<file path="config.mk">
export PLATFORM = ihp-sg13g2
export DESIGN_NAME = dcache_responder
export DESIGN_NICKNAME = d
export VERILOG_FILES = /design/src/rtl/dcache_responder.sv
export SDC_FILE = /design/constraint.sdc
export NUM_CORES = 2
export LEC_CHECK = 0
export ABC_AREA = 1
export BUFFER_PORTS_ARGS = -buffer_cell sg13g2_buf_2
export CORE_MARGIN = 17
export CORE_UTILIZATION = 52
export CTS_CLUSTER_DIAMETER = 40
export DETAILED_ROUTE_END_ITERATION = 10
export PLACE_DENSITY = 0.71
export SLEW_MARGIN = 0
export SYNTH_ARGS = -nofsm -noshare
export SYNTH_HDL_FRONTEND = slang
export SYNTH_SLANG_ARGS = --single-unit
</file>
<file path="constraint.sdc">
create_clock -name clk_i -period 6.53 [get_ports clk_i]
set_clock_uncertainty 0.05 [all_clocks]
set_input_delay 1.306 -clock clk_i [delete_from_list [all_inputs] [get_ports clk_i]]
set_output_delay 1.306 -clock clk_i [all_outputs]
set_load 0.01 [all_outputs]
</file>
<file path="src/rtl/dcache_responder.sv">
// Direct-mapped, write-through, no-write-allocate data cache sitting on the
// CPU MEM-stage data port. Hits answer combinationally; misses refill a whole
// line from the backing word memory, and every write goes through to memory.
module dcache_responder #(
  parameter int NUM_LINES  = 16,
  parameter int LINE_WORDS = 4
) (
  input  logic        clk_i,
  input  logic        rst_i,
  input  logic        rd_i,
  input  logic        wr_i,
  input  logic [31:0] addr_i,
  input  logic [31:0] wdata_i,
  output logic [31:0] rdata_o,
  output logic        stall_o,
  output logic        mem_req_o,
  output logic        mem_we_o,
  output logic [31:0] mem_addr_o,
  output logic [31:0] mem_wdata_o,
  input  logic        mem_ack_i,
  input  logic [31:0] mem_rdata_i,
  output logic [31:0] hit_cnt_o,
  output logic [31:0] miss_cnt_o
);
  localparam int OFF_W = $clog2(LINE_WORDS);
  localparam int IDX_W = $clog2(NUM_LINES);
  localparam int TAG_W = 30 - OFF_W - IDX_W;
  localparam logic [OFF_W-1:0] LAST_WORD = OFF_W'(LINE_WORDS - 1);

  typedef enum logic [1:0] {S_IDLE, S_REFILL, S_WRITE, S_DONE} state_t;

  state_t                r_state, w_next;
  logic [NUM_LINES-1:0]  r_valid;
  logic [TAG_W-1:0]      r_tag  [NUM_LINES];
  logic [31:0]           r_data [NUM_LINES][LINE_WORDS];
  logic [OFF_W-1:0]      r_cnt;
  logic [31:0]           r_mem_addr, r_mem_wdata;
  logic [31:0]           r_hit_cnt, r_miss_cnt;

  logic [OFF_W-1:0]      w_off;
  logic [IDX_W-1:0]      w_idx, w_ridx;
  logic [TAG_W-1:0]      w_tag, w_rtag;
  logic                  w_hit;

  // CPU-side address split, and the refill target taken from the latched base
  assign w_off  = addr_i[OFF_W+1:2];
  assign w_idx  = addr_i[IDX_W+OFF_W+1:OFF_W+2];
  assign w_tag  = addr_i[31:IDX_W+OFF_W+2];
  assign w_hit  = r_valid[w_idx] && (r_tag[w_idx] == w_tag);
  assign w_ridx = r_mem_addr[IDX_W+OFF_W+1:OFF_W+2];
  assign w_rtag = r_mem_addr[31:IDX_W+OFF_W+2];

  assign mem_addr_o  = r_mem_addr;
  assign mem_wdata_o = r_mem_wdata;
  assign hit_cnt_o   = r_hit_cnt;
  assign miss_cnt_o  = r_miss_cnt;

  function automatic logic [31:0] sat_inc(input logic [31:0] v);
    return (v == 32'hFFFF_FFFF) ? v : v + 32'd1;
  endfunction

  // Next state plus stall / memory handshake / read data decode
  always_comb begin
    w_next    = r_state;
    stall_o   = 1'b0;
    mem_req_o = 1'b0;
    mem_we_o  = 1'b0;
    rdata_o   = 32'd0;
    case (r_state)
      S_IDLE: begin
        if (wr_i) begin
          stall_o = 1'b1;
          w_next  = S_WRITE;
        end else if (rd_i) begin
          if (w_hit) begin
            rdata_o = r_data[w_idx][w_off];
          end else begin
            stall_o = 1'b1;
            w_next  = S_REFILL;
          end
        end
      end
      S_REFILL: begin
        stall_o   = 1'b1;
        mem_req_o = 1'b1;
        if (mem_ack_i && r_cnt == LAST_WORD) w_next = S_DONE;
      end
      S_WRITE: begin
        stall_o   = 1'b1;
        mem_req_o = 1'b1;
        mem_we_o  = 1'b1;
        if (mem_ack_i) w_next = S_DONE;
      end
      default: begin
        // line is valid now; CPU consumes the result at this edge
        rdata_o = r_data[w_idx][w_off];
        w_next  = S_IDLE;
      end
    endcase
  end

  // State, tags/valids, memory request registers and statistics counters
  always_ff @(posedge clk_i) begin
    if (rst_i) begin
      r_state     <= S_IDLE;
      r_valid     <= '0;
      r_cnt       <= '0;
      r_mem_addr  <= 32'd0;
      r_mem_wdata <= 32'd0;
      r_hit_cnt   <= 32'd0;
      r_miss_cnt  <= 32'd0;
    end else begin
      r_state <= w_next;
      case (r_state)
        S_IDLE: begin
          if (wr_i) begin
            if (w_hit) r_hit_cnt  <= sat_inc(r_hit_cnt);
            else       r_miss_cnt <= sat_inc(r_miss_cnt);
            r_mem_addr  <= {addr_i[31:2], 2'b00};
            r_mem_wdata <= wdata_i;
          end else if (rd_i) begin
            if (w_hit) begin
              r_hit_cnt <= sat_inc(r_hit_cnt);
            end else begin
              r_miss_cnt     <= sat_inc(r_miss_cnt);
              r_mem_addr     <= {addr_i[31:OFF_W+2], {(OFF_W+2){1'b0}}};
              r_cnt          <= '0;
              // victim line is being overwritten; it must not hit mid-refill
              r_valid[w_idx] <= 1'b0;
            end
          end
        end
        S_REFILL: begin
          if (mem_ack_i) begin
            r_cnt <= r_cnt + 1'b1;
            if (r_cnt == LAST_WORD) begin
              r_valid[w_ridx] <= 1'b1;
              r_tag[w_ridx]   <= w_rtag;
            end else begin
              r_mem_addr <= r_mem_addr + 32'd4;
            end
          end
        end
        default: ;
      endcase
    end
  end

  // Data array: write-hit update and refill fill; contents need no reset
  always_ff @(posedge clk_i) begin
    if (!rst_i) begin
      if (r_state == S_IDLE && wr_i && w_hit)
        r_data[w_idx][w_off] <= wdata_i;
      else if (r_state == S_REFILL && mem_ack_i)
        r_data[w_ridx][r_cnt] <= mem_rdata_i;
    end
  end
endmodule

</file>
# [After elaboration in Yosys (flattened, before gate mapping)]
# Memories as Yosys holds them, arrays and structs flattened.
# Cells that the tools add are included.
# W data, S select, Z words.
[word_totals] romBits=0 ff_bits=148 elab_cells=131 n_memories=2 latchBits=0 out_inout_bits=163 ramBits=2432 inputBits=101
[op_classes] div=0 shifts=0 muxes=69 eq_ne=16 order_cmp=8 n_addsub=4 n_bitwise=5 n_reduce_logical=20 n_mul=0
[memory_table] memory="r_data" words=16 width=128 rd=1 rd_ports_with_merged_regs=0 wr=1 line_no="35" text="logic [31:0] r_data [NUM_LINES][LINE_WORDS];"
[memory_table] memory="r_tag" words=16 width=24 rd=1 rd_ports_with_merged_regs=0 wr=1 line_no="34" text="logic [TAG_W-1:0] r_tag [NUM_LINES];"
[ops] op="$mux W32" count=20
[ops] op="$mux W128" count=4
[ops] op="$demux W32 S2" count=2
[ops] op="$pmux W32 S2" count=2
[ops] op="$reduce_or A128 Y1" count=1
[ops] op="$mux W16" count=5
[ops] op="$add A32 B1 Y32 const B" count=2
[ops] op="$bmux W32 S2" count=1
[ops] op="$eq A32 B32 Y1 const B" count=2
[ops] op="$add A32 B3 Y32 const B" count=1
[ops] op="$pmux W16 S2" count=1
[ops] op="$eq A24 B24 Y1" count=1
[ops] op="$mux W1" count=18
[ops] op="$mux W2" count=9
[ops] op="$and A16 B16 Y16" count=1
[ops] op="$ne A2 B2 Y1 const B" count=8
[ops] op="$not A16 Y16" count=1
[ops] op="$or A16 B16 Y16" count=1
[ops] op="$lt A4 B5 Y1 const B" count=2
[ops] op="$reduce_and A5 Y1" count=2
[ops] op="$logic_and A1 B1 Y1" count=9
[ops] op="$demux W1 S4" count=2
[ops] op="$ge A4 B1 Y1 const B" count=2
[ops] op="$ge A3 B3 Y1 const B" count=2
[ops] op="other kinds (17)" count=23

# [Logic depth before layout (Yosys ltp)]
[depth] depth_word=10 ltp_mapped=30 mapped_depth_nobuf=24

# [Worst setup path after synthesis]
# Ideal clock, no wire load.
[synth_path] path_type="in2out" start="input addr_i[4]" end="output rdata_o[19]" stages=20 arrival_ns=3.022 n_path_buf=7 required_ns=5.174 path_slack_ns=2.152 cell_sequence="buf_2 > inv_1 > nor2_1 > buf_2 > buf_2 > buf_2 > a22oi_1 > a21oi_1 > nor4_1 > xnor2_1 > nor3_1 > nand4_1 > nor2b_1 > buf_2 > nand2_1 > nor2_1 > nor2b_1 > buf_1 > buf_1 > a21oi_1"
[synth_via] elab_chain_cells=8 word_cells_on_any_way=13 cone_classes="eq/ne: 1; mux: 9; reduce/logical: 1; memory: 2"
[synth_rtl] element="from (decl)" line_no="12" text="input logic [31:0] addr_i,"
[synth_rtl] element="$mem_v2 Z16 W128"
[synth_rtl] element="$bmux W32 S2" line_no="76, 96"
[synth_rtl] element="$mux W32 (implied by the code) (2 in a row)" line_no="76, 96"
[synth_rtl] element="$mux W32" line_no="75" text="if (w_hit) begin"
[synth_rtl] element="$mux W32" line_no="74" text="end else if (rd_i) begin"
[synth_rtl] element="$mux W32" line_no="71" text="if (wr_i) begin"
[synth_rtl] element="$pmux W32 S2 (*)" line_no="69" text="case (r_state)"
[synth_rtl] element="to (decl)" line_no="14" text="output logic [31:0] rdata_o,"
# Every way passes the cells marked *; elsewhere a longest branch is shown, timed or not. The select of a mux whose other input is x is not followed.

# [Worst setup path after layout]
[layout_path] start="input addr_i[7]" end="output rdata_o[23]"
# Same word-level chain as after synthesis.

==> impl_results.md <==
* 1st-iter DRT viols at 7995
* Layout net count at 16100
* Fillers at approximately 19000
* Flops & latches, synth at 2578
* Hold Path Sink: r_tag[6][10]
* Detailed Place HPWL at approximately 400000 um
* Overall routing resource usage at between 10% and 20%
* Mapped Area at between 200000 and 250000 sq um
* Max Buffers Root-to-Sink at 4
* Area growth, synth to finish at 27.2%
* Primary FF master, synth: dfrbpq_1
* WL/cell at about 32 um
* Synth warn at 1
* Setup violators final at 0
* Critical-path cell list: buf_2, nor2_1, inv_2, a21oi_1, nor2_1, nand3_1, nand4_1, nor4_1, nand4_1, nor2b_1, nand2_1, nor2_1, nor2b_1, buf_8, buf_1, buf_1, a21oi_1, buf_2
* Final Total Pwr at 48200 uW
* HP Start: r_tag[6][10]
* WL final at 520000 um
* Reg2reg start: r_tag[12][10]
* Via Count at between 100k and 150k
* Area of the multi-input gates at around 70000 sq um
* Max-fanout violation count at 1
* Worst Hold Depth at 2
* DRC violations left at 0
* Crit path max-delay cell type: nor2_1
* Post-synthesis compound-gate area fraction at between 20% and 30%
* Setup crit start kind: primary input
* Slew HR at 53.3%
* Grt total ovfl at 0
* Tapcell Cnt at 0
* Final period util at a little over nine tenths
* Row cnt at about 170
* Die Wd at 669 um
* Ranking of synthesized cells by area: dfrbpq_1 60%, o21ai_1 11%, nand2_1 9.7%
* Inserted Clock Buffers at about 620
* Initial antenna violation count at 8
* Skew-Pair Late Insertion Delay at between 0.4 and 0.5 ns
* R2r setup slk at about 2.6 ns
* Seq/Total Area, Yosys at approximately 60%
* Mux cell area share after synthesis at 0%
* CTS root buf: buf_16
* Starting Density at 52.3%
* Core Area at roughly 400000 sq um
* Fmax achieved at ~0.16 GHz
* Vias in the first global route at 101000
* ANT nets after route at 0
* Pwr Density at ~180 nW/um^2
* Largest family of logic cells by synthesized area: compound AO/OA/AOI/OAI gates
* Largest net degree at the start of global routing at 17
* Status: complete, but fails checks
* Setup WS pre-CTS at around 0.11 ns
* Most common cell type on the critical path: nor2_1
* Simple-gate share of the synthesized area at about an eighth
* Postcts setup bufs at 0
* Signal arrival time at the worst endpoint at between 4 and 5 ns
* R2R cell count at 19
* GPL Wtd Cong at 0.489
* Post-synthesis cell count at 12000
* Final WS setup at roughly 0.36 ns
* Setup tns final at 0 ns
* Drt pass-1 iters at 7
* IO Count at between 200 and 300
* Die footprint at approximately 450000 sq um
* Synth top area share at 60.3%
* Sequential Area at 126000 sq um
* Setup crit end kind: output pin
* Max-slew violations at 0
* Setup Crit Path Kind: in -> out
* First-pass GRT wire length at 766000 um
* Final Hold Violating Endpoints at 0
* Critical Path Fanout Max at 8
* RSZ-0062 raised after global routing: false
* H-tree Lvls at 7
* Maximum VDD drop at ~11 mV
* Share of cells above drive strength 1 at under 10%
* Max-Cap Viols at 0
* Failing checks: fanout limit
* Yosys top cell by area: dfrbpq_1
* Via density at around 6.3
* Fin area at between 200000 and 300000 sq um
* Worst-Margin Slew at approximately 1.2 ns
* Pleak at 10.2 uW
* CTS tree: built
* Mean post-synth cell area at roughly 17 sq um
* Number of clock sinks at 2578
* Port Buf Inserts at around 260
* XOR/XNOR share of the synthesized area at 0.243%
* WP data required at about 5.2 ns
* DP Area at between 200000 and 250000 sq um
* Critical path's largest stage delay at 0.57 ns
* Hold Path Class: reg -> reg
* Minimum clock period at between 6 and 7 ns
* Reg2reg end: r_data[3][101]
* Clock Pin Slew Worst Setup and Hold Paths at 0.02 ns
* Die H at 669 um
* Post-synth cell types at 37
==> cells by family (layout without fill, tap and decap cells) <==
group                  after synthesis  after routing
AND/OR/NAND/NOR                   3311           3311
AO/OA/AOI/OAI                     4609           4609
XOR/XNOR                            35             35
flip-flops                        2578           2578
buffers and inverters             1500           3269
other                                2           2581
==> power by group <==
group | internal [uW] | switching, uW
Combinational | 775 | 2130
Sequential | 22800 | 401
Clock | 15800 | 6340
==> cell usage in the layout (no fill, tap or decap), types with 16 or more instances in the layout <==
cell type	netlist	layout
nand2_1	2809	2809
buf_2	296	395
buf_1	786	1669
inv_4	0	50
nand3_1	62	62
nor2b_1	24	24
nor4_1	49	49
a22oi_1	1344	1344
o21ai_1	2568	2568
inv_2	1	88
inv_1	182	274
tiehi	1	2578
buf_8	15	78
buf_16	2	672
nand4_1	16	16
buf_4	217	42
a21oi_1	686	686
dfrbpq_1	2578	2578
nor2_1	188	186
or4_1	81	81
nor3_1	26	26
xnor2_1	26	26
==> cells in the mapped netlist, types with 2 or more instances <==
library cell and instances:
dfrbpq_1 2578, nor3_2 4, or3_1 4, nor3_1 26, nand3_1 62, nor2_1 188, xnor2_1 26, o21ai_1 2568
a21oi_2 5, buf_1 786, buf_16 2, a221oi_1 4, buf_4 217, nand2_1 2809, nor2b_1 24, and3_1 2
or4_1 81, xor2_1 9, inv_1 182, nand4_1 16, nand2_2 13, nor2_2 9, nand2b_1 6, a21oi_1 686
a21o_1 2, nor4_1 49, a22oi_1 1344, nor2b_2 8, buf_2 296, buf_8 15, and2_1 8
==> sequential cells by signal (all words and copies together) (netlist names) <==
name         flops
miss_cnt_o      32
r_cnt            2
r_tag          384
hit_cnt_o       32
mem_addr_o      30
r_state          2
r_data        2048
r_valid         16
mem_wdata_o     32
==> cell type report <==
cell class              instances  share of cell area (%)
flip-flops and latches       2578                    47.4
repair buffers               2125                    6.29
multi-input cells            7955                    26.3
diodes                          1                 0.00204
tie cells                    2580                    7.03
clock inverters               229                   0.628
clock buffers                 731                    12.0
inverters                     184                   0.383
==> worst max path at each step <==
stage                        endpoint  slack [ns]  cells past startpoint      start
final                     rdata_o[23]        0.36                     18  addr_i[7]
after global routing       rdata_o[0]       0.009                     19  addr_i[5]
after CTS                  rdata_o[0]         0.1                     17  addr_i[7]
after detailed placement   rdata_o[0]        0.11                     17  addr_i[7]
after global placement     rdata_o[0]        0.07                     21  addr_i[4]
after floorplan           rdata_o[19]        2.15                     20  addr_i[4]
==> worst max-delay path, delay by kind of cell <==
family          cells  cell delay [ns]
simple gates       10             2.06
compound gates      2             0.32
buf+inv             6             1.09
==> stage by stage <==
step	hold slack [ns]	std cells	util (%)
after CTS	0.238	16400	66.6
final	0.235	16400	66.6
after global routing	0.245	16400	66.6
after detailed placement	0.231	15400	58.2
after global placement	0.227	15400	58.2
after floorplan	0.216	14600	-
==> per-layer routing <==
layer / up-vias / routed length (um) / global-route usage (%) / share of wire (%)
Metal1: 49800 / - / - / -
Metal2: 49000 / 257000 / 34.7 / 49
Metal3: 4398 / 227000 / 22.9 / 44
Metal4: 61 / 35900 / 1.00 / 6.9
Metal5: - / 788 / 0.0331 / 0.15
==> timing repair <==
| action | 4_1_cts | 5_1_grt |
|---|---|---|
| setup endpoints to repair | 0 | 22 |
| hold buffers | 0 | 0 |
| resized for setup | 0 | 4 |
(Power assumes the default switching activity.)
